### config.mk
export PLATFORM = ihp-sg13g2
export DESIGN_NAME = truth_table_sweeper
export DESIGN_NICKNAME = d
export VERILOG_FILES = /design/src/rtl/truth_table_sweeper.sv
export SDC_FILE = /design/constraint.sdc
export NUM_CORES = 1
export LEC_CHECK = 0
export ABC_AREA = 0
export BUFFER_PORTS_ARGS = -buffer_cell sg13g2_buf_4
export CELL_PAD_IN_SITES_DETAIL_PLACEMENT = 1
export CELL_PAD_IN_SITES_GLOBAL_PLACEMENT = 2
export CORE_MARGIN = 30
export CORE_UTILIZATION = 30
export CTS_CLUSTER_DIAMETER = 200
export CTS_CLUSTER_SIZE = 7
export DETAILED_ROUTE_END_ITERATION = 10
export PLACE_DENSITY_LB_ADDON = 0.1
export SYNTH_ARGS = -nofsm -noshare
export SYNTH_HDL_FRONTEND = slang
export SYNTH_SLANG_ARGS = --single-unit
### constraint.sdc
create_clock -name clk -period 1.15 [get_ports clk]
set_input_delay 0.0575 -clock clk [delete_from_list [all_inputs] [get_ports clk]]
set_output_delay 0.0575 -clock clk [all_outputs]
set_load 0.005 [all_outputs]
### src/rtl/truth_table_sweeper.sv
// Exhaustive truth-table sweeper: drives every input vector into a combinational block and checks it against TABLE.
// Optional macro STOP_ON_FAIL_EN ends the sweep on the first mismatch and holds the failing vector on dut_in.
module truth_table_sweeper #(
    parameter int N_IN   = 3,
    parameter int N_OUT  = 1,
    parameter int SETTLE = 1,
    parameter logic [N_OUT*(2**N_IN)-1:0] TABLE = '0
) (
    input  logic             clk,
    input  logic             reset,
    input  logic             start,
    input  logic [N_OUT-1:0] dut_out,
    output logic [N_IN-1:0]  dut_in,
    output logic [N_IN-1:0]  vec_idx,
    output logic             busy,
    output logic             done,
    output logic             pass,
    output logic [N_IN:0]    err_count,
    output logic [N_IN-1:0]  first_fail_idx,
    output logic             fail_seen
);

    localparam int NV = 2 ** N_IN;
    localparam int CW = (SETTLE < 2) ? 1 : $clog2(SETTLE + 1);

    typedef enum logic [2:0] {IDLE, APPLY, WAIT, CHECK, DONE} state_t;

    state_t               state_reg, state_next;
    logic                 start_reg, rise_reg;
    logic [N_IN-1:0]      vec_reg;
    logic [N_IN:0]        err_reg;
    logic [N_IN-1:0]      ff_reg;
    logic                 fs_reg;
    logic [CW-1:0]        cnt_reg;
    logic [N_OUT-1:0]     exp_tab [NV];
    logic                 match;
    logic                 last_vec;
    logic                 launch;

    genvar gi;
    generate
        for (gi = 0; gi < NV; gi++) begin : g_tab
            assign exp_tab[gi] = TABLE[gi*N_OUT +: N_OUT];
        end
    endgenerate

    // XOR reduction rather than ==, so an X on dut_out falls into the mismatch branch.
    assign match    = ~|(dut_out ^ exp_tab[vec_reg]);
    assign last_vec = &vec_reg;
    assign launch   = rise_reg && ((state_reg == IDLE) || (state_reg == DONE));

    always_ff @(posedge clk) begin
        if (reset) begin
            state_reg <= IDLE;
            start_reg <= 1'b0;
            rise_reg  <= 1'b0;
        end else begin
            state_reg <= state_next;
            start_reg <= start;
            rise_reg  <= start && !start_reg;
        end
    end

    always_comb begin
        state_next = state_reg;
        case (state_reg)
            IDLE:  if (launch) state_next = APPLY;
            APPLY: state_next = (SETTLE > 0) ? WAIT : CHECK;
            WAIT:  if (cnt_reg == CW'(1)) state_next = CHECK;
            CHECK: begin
`ifdef STOP_ON_FAIL_EN
                if (match) state_next = last_vec ? DONE : APPLY;
                else       state_next = DONE;
`else
                state_next = last_vec ? DONE : APPLY;
`endif
            end
            DONE:  if (launch) state_next = APPLY;
            default: state_next = IDLE;
        endcase
    end

    always_ff @(posedge clk) begin
        if (reset) begin
            vec_reg <= '0;
            err_reg <= '0;
            ff_reg  <= '0;
            fs_reg  <= 1'b0;
            cnt_reg <= '0;
        end else begin
            case (state_reg)
                IDLE, DONE: begin
                    if (launch) begin
                        vec_reg <= '0;
                        err_reg <= '0;
                        ff_reg  <= '0;
                        fs_reg  <= 1'b0;
                    end
                end
                APPLY: cnt_reg <= CW'(SETTLE);
                WAIT:  cnt_reg <= cnt_reg - CW'(1);
                CHECK: begin
                    if (match) begin
                        err_reg <= err_reg;
                    end else begin
                        err_reg <= err_reg + (N_IN+1)'(1);
                        if (!fs_reg) begin
                            ff_reg <= vec_reg;
                            fs_reg <= 1'b1;
                        end
                    end
`ifdef STOP_ON_FAIL_EN
                    if (match && !last_vec) vec_reg <= vec_reg + N_IN'(1);
`else
                    if (!last_vec) vec_reg <= vec_reg + N_IN'(1);
`endif
                end
                default: ;
            endcase
        end
    end

    always_comb begin
        busy = (state_reg == APPLY) || (state_reg == WAIT) || (state_reg == CHECK);
        done = (state_reg == DONE);
        pass = (state_reg == DONE) && (err_reg == '0);
    end

    assign dut_in         = vec_reg;
    assign vec_idx        = vec_reg;
    assign err_count      = err_reg;
    assign first_fail_idx = ff_reg;
    assign fail_seen      = fs_reg;

endmodule

==> results of run 1 <==
[worst paths after layout]
kind                            end  slack, ns
setup reg to reg       err_count[1]       0.14
setup / recovery       err_count[1]       0.14
hold / removal    first_fail_idx[2]       0.02
hold reg to reg            rise_reg       0.23
[cell type report]
cell class	instances	share of cell area
Multi-Input combinational cell	69	0.325
Clock buffer	5	0.0347
Clock inverter	3	0.00780
Sequential cell	17	0.398
Inverter	5	0.0130
Timing Repair Buffer	27	0.163
Tie cell	17	0.0589
[power by group]
group / internal [mW] / switching, mW
registers: 0.812 / 0.00554
clock network: 0.168 / 0.150
logic: 0.0228 / 0.0354
total: 1.00 / 0.191
[stage by stage]
step           std cells  setup slack (ns)  total power [mW]  hold slack (ns)
6_report             143             0.137              1.19           0.0241
5_1_grt              143            0.0248              1.24           0.0134
3_3_place_gp         135             0.198             0.885            0.214
3_5_place_dp         135             0.130             0.886            0.217
4_1_cts              143             0.113              1.20           0.0179
2_1_floorplan        113             0.297             0.862            0.107
[kinds of logic after synthesis]
| kind of cell | synth area share |
|---|---|
| AO/OA/AOI/OAI | 0.145 |
| XOR/XNOR | 0.0182 |
| buffers and inverters | 0.0456 |
| flip-flops | 0.523 |
| other | 0.00456 |
| AND/OR/NAND/NOR | 0.264 |
[metal layers]
metal	track usage	vias to the layer above	share of wire	wire [µm]
Metal5	0	-	0	0
Metal4	0	0	0.0023	8
Metal3	0.0471	2	0.45	1570
Metal2	0.0701	335	0.54	1870
Metal1	-	420	-	-
[synthesized netlist by cell type]
cell	instances	area [µm²]
a21oi_2	3	43.5
or2_1	2	18.1
nand3b_1	5	63.5
nor3_1	3	27.2
nand2b_1	1	9.07
nor4_1	1	10.9
a21oi_1	13	118
a21o_1	1	12.7
buf_1	3	21.8
o21ai_1	5	45.4
nor2b_1	4	36.3
buf_4	1	14.5
nand4_1	2	21.8
xor2_1	1	14.5
nor2_2	2	21.8
nor2_1	5	36.3
a22oi_1	1	10.8
buf_2	1	9.07
dfrbpq_1	17	833
nand2_1	9	65.3
nand2_2	1	10.9
xnor2_1	1	14.5
nor3_2	2	32.7
tiehi	1	7.26
or2_2	2	21.8
and2_1	1	9.07
nand3_1	4	36.3
inv_1	5	27.2
[critical path: stages (launching register included)]
cell and delay (ns):
dfrbpq_1 0.20, nand3b_1 0.16, buf_1 0.19, nor3_1 0.15
o21ai_1 0.09, a21oi_1 0.08
==> run summary, run 1 <==
Commonest cells after routing, fill and taps aside: buf_4 (25), dfrbpq_1 (17), tiehi (17)
Share of cells above drive strength 1: 0.245
PortBufs: 20
Worst-path maximum fanout: 8
Layout filler cell count: 372
N_diodes: 0
Hold path depth: 2
Synth unique cells: 28
Mapped Area: 1590 µm²
Post-DRT Antenna Nets: 0
Setup Total Neg Slack: 0 ns
Die H: 133 µm
Register area: 833 µm²
Synth Instances: 97
Area of the multi-input gates: 680 µm²
Reg2reg path depth: 5
Peak supply drop: 4.09 mV
Initial Utilization: 0.306
Largest net degree at the start of global routing: 9
Fin crit period: 1.01 ns
Final hold vios: 0
CTS root buffer: buf_4
Max-fanout violation count: 0
LEAKAGE: 192 nW
Gr usage total: 0.0286
Synth warn: 1
Setup Skew: 0.00267 ns
RSZ-0062 raised after global routing: no
Max_cap viols: 0
Initial DRC Count: 28
Drt drc: 0
Period utilisation layout: 0.881
Kind of critical path: reg2reg
Commonest non-fill, non-tap cell in the layout: buf_4
Max Transition Viols Final: 0
Initial antenna violation count: 0
IO Pins: 21
Num CTS Buffers: 5
Crit start category: register
Post-route cell area: 2090 µm²
Status: finished, final reports clean
Core Util, Final: 0.402
H-tree depth: 2
Area growth syn-to-layout: 31.4%
Routability cong.: 0.489
Hold Path Class: in2reg
Yosys reg bits: 17
Vias: 757
Final setup viols: 0
WP data arrival: 1.07 ns
CTS clk-pin slew, worst paths: 0.04 ns
Crit. Startpoint: state_reg[1]
CTS tree: done
Final #Nets: 146
Placed Area: 2000 µm²
Avg Cell Area, Syn: 16.4 µm²
Normalized max-slew margin: 0.915
Post-CTS Hold Buffers: 0
F_max: 0.987 GHz
Die W: 133 µm
Tap Cells: 0
Clk Latency, worst-skew pair: 0.19 ns
Drt first pass iters: 4
Clk sinks: 17
Total Die Area: 17700 µm²
Number of global-route vias before repair: 825
Post-synthesis sequential area ratio: 0.523
Min-Delay Startpoint: reset
GRT Residual Overflow: 0
Power Density: 570 nW/µm²
Actual slew at the worst max-slew pin: 0.214 ns
Crit end category: register
Setup Fix Bufs, Post-CTS: 0
Max FFs per register: 4
Worst R2R Start: state_reg[1]
Drt total wl: 3.45 mm
Detailed-route wire length per cell: 24.1 µm
Core area: 5210 µm²
Drt via density: 5.29
First-pass GRT wire length: 5.42 mm
CTS resizes: 0
WP data required: 1.20 ns
Row count: 19
HPWL Detailed: 2.73 mm
Clk buf depth: 2
Power figures use the tool's default switching activity.
==> run 2, diff against run 1 <==
--- a/config.mk
+++ b/config.mk
@@ -10,7 +10,7 @@
 export CELL_PAD_IN_SITES_DETAIL_PLACEMENT = 1
 export CELL_PAD_IN_SITES_GLOBAL_PLACEMENT = 2
 export CORE_MARGIN = 30
-export CORE_UTILIZATION = 30
+export CORE_UTILIZATION = 34
 export CTS_CLUSTER_DIAMETER = 200
 export CTS_CLUSTER_SIZE = 7
 export DETAILED_ROUTE_END_ITERATION = 10
==> run 2 against run 1 <==
Effect of this change: non-clock buffer count unchanged; sequential power about the same; largest power group unchanged; critical endpoint is now dut_in[1]; first-iteration DRC count up 46%; final cell count unchanged; critical path depth up 1; clock skew up 0.0099 ns; register-to-register slack about the same.
==> run summary, run 2 (synthesis gave the netlist of run 1 again) <==
Final #Nets: 146
Combinational fraction of design power: 0.053
Drt total wl: 3.45 mm
Core Util, Final: 0.448
Internal power: 0.927 mW
LEAKAGE: 155 nW
Setup Skew: 0.0126 ns
Power Density: 535 nW/µm²
Clk network pwr share: 0.213
Max FFs per register: 4
Initial Utilization: 0.344
PortBufs: 20
Largest net degree at the start of global routing: 9
Clk sinks: 17
IO Pins: 21
HPWL Detailed: 2.76 mm
Sw Ratio: 0.166
Setup Total Neg Slack: 0 ns
Clk Latency, worst-skew pair: 0.19 ns
WP data required: 1.21 ns
H-tree depth: 2
GRT Residual Overflow: 0
Initial DRC Count: 41
Total Die Area: 16500 µm²
Core area: 4640 µm²
CP max stage delay: 0.24 ns
Drt first pass iters: 4
Peak supply drop: 4.92 mV
Worst-path maximum fanout: 6
Die H: 128 µm
CTS root buffer: buf_2
Area growth syn-to-layout: 30.3%
Crit end category: register
Fin crit period: 1.02 ns
Layout filler cell count: 345
Initial antenna violation count: 0
Tap Cells: 0
Post-DRT Antenna Nets: 0
N_diodes: 0
Max-fanout violation count: 0
F_max: 0.978 GHz
Vias: 725
First-pass GRT wire length: 5.57 mm
Crit start category: register
Net Sw Power: 0.184 mW
Max_cap viols: 0
Drt via density: 5.07
Commonest cells after routing, fill and taps aside: buf_4 (20), dfrbpq_1 (17), tiehi (17)
Normalized max-slew margin: 0.926
RSZ-0062 raised after global routing: no
Status: finished, final reports clean
Setup Fix Bufs, Post-CTS: 0
Final hold slack: 0.0309 ns
Routability cong.: 0.481
Kind of critical path: reg2reg
Final hold vios: 0
Critical Path, Cell by Cell: nand3b_1, buf_1, buf_1, or2_2, nand3_1, a21oi_1
Detailed-route wire length per cell: 24.1 µm
Actual slew at the worst max-slew pin: 0.186 ns
CTS clk-pin slew, worst paths: 0.07 ns
Final setup viols: 0
Die W: 128 µm
Clk buf depth: 2
Commonest non-fill, non-tap cell in the layout: buf_4
Sequential Power Share: 0.734
Num CTS Buffers: 5
Share of cells above drive strength 1: 0.245
Row count: 18
CTS tree: done
Drt drc: 0
WP data arrival: 1.08 ns
Max Transition Viols Final: 0
Most common cell on crit path: buf_1
Gr usage total: 0.0315
Number of global-route vias before repair: 831
CP max-delay cell: dfrbpq_1
Hold Path Class: in2reg
Period utilisation layout: 0.889
run 2: changes by cell type in the layout (fill, tap and decap cells not counted), sizes merged:
cell         before  now
buf              32   31
dlygate4sd3       0    1
run 2: timing repair:
action	4_1_cts	5_1_grt
resized for setup	0	0
hold buffers	0	1
endpoints found under the hold margin	0	2
run 2: power by group through the flow:
| stage | Sequential (mW) | Clock, mW | Combinational [mW] |
|---|---|---|---|
| 2_1_floorplan | 0.828 | 0 | 0.0336 |
| 3_3_place_gp | 0.829 | 0 | 0.0566 |
| 3_5_place_dp | 0.829 | 0 | 0.0566 |
| 4_1_cts | 0.814 | 0.254 | 0.0569 |
| 5_1_grt | 0.813 | 0.281 | 0.0672 |
| 6_report | 0.815 | 0.237 | 0.0589 |
run 2: path summary, 6_finish.rpt:
| path | end | slack [ns] | startpoint | depth (start not counted) |
|---|---|---|---|---|
| max | dut_in[1] | 0.13 | state_reg[2] | 6 |
| min | start_reg | 0.03 | start | 2 |
| max reg2reg | dut_in[1] | 0.13 | state_reg[2] | 6 |
| min reg2reg | rise_reg | 0.23 | start_reg | 1 |
run 2: cell type report:
cell class                 instances  area [µm²]  share of cell area
sequential                        17         833               0.401
clock buffer                       5        45.4              0.0219
timing repair buffer              27         350               0.169
multi-input combinational         69         680               0.328
tie                               17         123              0.0594
clock inverter                     3        16.3             0.00787
inverter                           5        27.2              0.0131
run 2: metrics by stage:
step / setup WS (ns) / total power [mW] / area, µm² / instances
final: 0.128 / 1.11 / 2080 / 143
after CTS: 0.113 / 1.12 / 2060 / 142
after detailed placement: 0.146 / 0.886 / 2000 / 134
after global routing: 0.00904 / 1.16 / 2080 / 143
after global placement: 0.183 / 0.885 / 2000 / 134
after floorplan: 0.297 / 0.862 / 1710 / 113
run 2: worst max-delay path, delay by kind of cell, from the launching register on:
family	cells	cell delay, ns
buffers and inverters	2	0.29
AND/OR/NAND/NOR	3	0.28
AO/OA/AOI/OAI	1	0.08
flip-flops	1	0.24
run 2: metal layers:
layer	wire length, µm	global-route usage	up-vias	part of all wire
Metal5	0	0	-	0
Metal4	19	0	0	0.0055
Metal3	1390	0.0456	3	0.40
Metal2	2040	0.0852	307	0.59
Metal1	-	-	415	-
==> run 3, diff against run 2 <==
--- a/config.mk
+++ b/config.mk
@@ -10,7 +10,7 @@
 export CELL_PAD_IN_SITES_DETAIL_PLACEMENT = 1
 export CELL_PAD_IN_SITES_GLOBAL_PLACEMENT = 2
 export CORE_MARGIN = 30
-export CORE_UTILIZATION = 34
+export CORE_UTILIZATION = 37
 export CTS_CLUSTER_DIAMETER = 200
 export CTS_CLUSTER_SIZE = 7
 export DETAILED_ROUTE_END_ITERATION = 10
==> constraint.sdc (replaced) <==
create_clock -name clk -period 1.2 [get_ports clk]
set_input_delay 0.06 -clock clk [delete_from_list [all_inputs] [get_ports clk]]
set_output_delay 0.06 -clock clk [all_outputs]
set_load 0.005 [all_outputs]
==> run 3 against run 2 <==
Effect of this change: worst setup slack worse by 0.0064 ns; final area is 0.44% higher; clock power is 3% lower; first-iteration DRC count is 24% higher; flip-flop and latch count stayed put; final cell count stayed put; critical path depth is 1 lower; register-to-register slack hardly changed; combinational power is 1% lower; non-clock buffer count stayed put; routed wire length is 1.3% higher; critical endpoint unchanged.
==> run summary, run 3 (synthesis gave the netlist of run 1 again) <==
Gr usage total: 0.0326
Commonest cells after routing, fill and taps aside: buf_4 (20), dfrbpq_1 (17), tiehi (17)
Clk sinks: 17
Area growth syn-to-layout: 30.9%
Kind of cell adding the most delay to the critical path: simple AND/OR/NAND/NOR gates
Post-Place Cells: 133
Crit end category: register
Routability cong.: 0.496
HPWL Detailed: 2.72 mm
Max-fanout violation count: 0
Crit. Startpoint: state_reg[1]
Setup Fix Bufs, Post-CTS: 0
Commonest non-fill, non-tap cell in the layout: buf_4
Power Density: 513 nW/µm²
Critical Path, Cell by Cell: nand3b_1, buf_1, or2_2, nand3_1, a21oi_1
CTS clk-pin slew, worst paths: 0.06 ns
Die H: 126 µm
Core area: 4190 µm²
GRT Residual Overflow: 0
CTS tree: done
Final setup viols: 0
Post-DRT Antenna Nets: 0
WP data arrival: 1.16 ns
Share of cells above drive strength 1: 0.245
Final WS setup: 0.122 ns
Num CTS Buffers: 5
Final #Nets: 146
CP max-delay cell: nand3b_1
Die W: 126 µm
Kind of critical path: reg2reg
Metal3 Wirelength: 1.35 mm
Crit start category: register
Setup Total Neg Slack: 0 ns
Post-CTS Hold Buffers: 0
CP max stage delay: 0.27 ns
Clk Latency, worst-skew pair: 0.19 ns
Period utilisation layout: 0.899
Largest net degree at the start of global routing: 9
Status: finished, final reports clean
Vias: 750
Drt first pass iters: 4
Hold Path Class: in2reg
Tap Cells: 0
Initial antenna violation count: 0
Peak supply drop: 6.55 mV
Routed Metal4 length: 12 µm
Max FFs per register: 4
N_diodes: 0
WP data required: 1.28 ns
Worst R2R Start: state_reg[1]
Core Util, Final: 0.497
Drt via density: 5.24
Top sig layer: Metal4
PortBufs: 20
Total Die Area: 15800 µm²
Max_cap viols: 0
Setup Skew: 0.00506 ns
Row count: 17
CTS root buffer: buf_2
Max Transition Viols Final: 0
Min-Delay Startpoint: dut_out
Normalized max-slew margin: 0.897
Final hold vios: 0
Fin crit period: 1.08 ns
Detailed-route wire length per cell: 24.4 µm
First-pass GRT wire length: 5.47 mm
Initial Utilization: 0.380
Clk buf depth: 2
Worst-path maximum fanout: 6
Drt drc: 0
Final hold slack: 0.209 ns
Number of global-route vias before repair: 841
CTS resizes: 0
Initial DRC Count: 51
LEAKAGE: 127 nW
Finished Layout Cells: 143
Wire length on Metal2: 2.13 mm
RSZ-0062 raised after global routing: no
H-tree depth: 2
IO Pins: 21
CP bufs+invs: 1
Dpl ws: 0.127 ns
Actual slew at the worst max-slew pin: 0.258 ns
F_max: 0.927 GHz
Drt total wl: 3.49 mm
## run 3: per-stage QoR
stage / power [mW] / area (µm²)
detailed placement: 0.848 / 1990
finish: 1.07 / 2080
global placement: 0.846 / 1990
global route: 1.10 / 2080
floorplan: 0.826 / 1710
CTS: 1.07 / 2050
## run 3: area by class of cell
class	instances	area, µm²
clock buffer	5	45.4
clock inverter	3	16.3
fill	307	2110
inverter	5	27.2
multi-input combinational	69	680
sequential	17	833
tie	17	123
timing repair buffer	27	359
## run 3: worst reg2reg max path: cells and delay by family, from the launching register on
family / cells / stage delay [ns]
buffers and inverters: 1 / 0.18
AOI/OAI and AO/OA: 1 / 0.06
and+or+nand+nor: 3 / 0.47
DFF: 1 / 0.25
## run 3: power breakdown
part | internal (mW) | total (mW) | switching [mW]
registers | 0.774 | 0.781 | 0.00657
logic | 0.0246 | 0.0581 | 0.0335
clock network | 0.0904 | 0.231 | 0.140
total | 0.889 | 1.07 | 0.180
## run 3: metal layers
metal | vias to the layer above | track usage
Metal1 | 417 | -
Metal2 | 326 | 0.0918
Metal3 | 7 | 0.0443
Metal4 | 0 | 0
Metal5 | - | 0
## run 3: final timing paths
| kind | end | slack [ns] | cells past startpoint |
|---|---|---|---|
| worst min register to register | rise_reg | 0.24 | 1 |
| worst max-delay path | dut_in[1] | 0.12 | 5 |
| worst min-delay path | err_count[0] | 0.21 | 5 |
| worst max register to register | dut_in[1] | 0.12 | 5 |
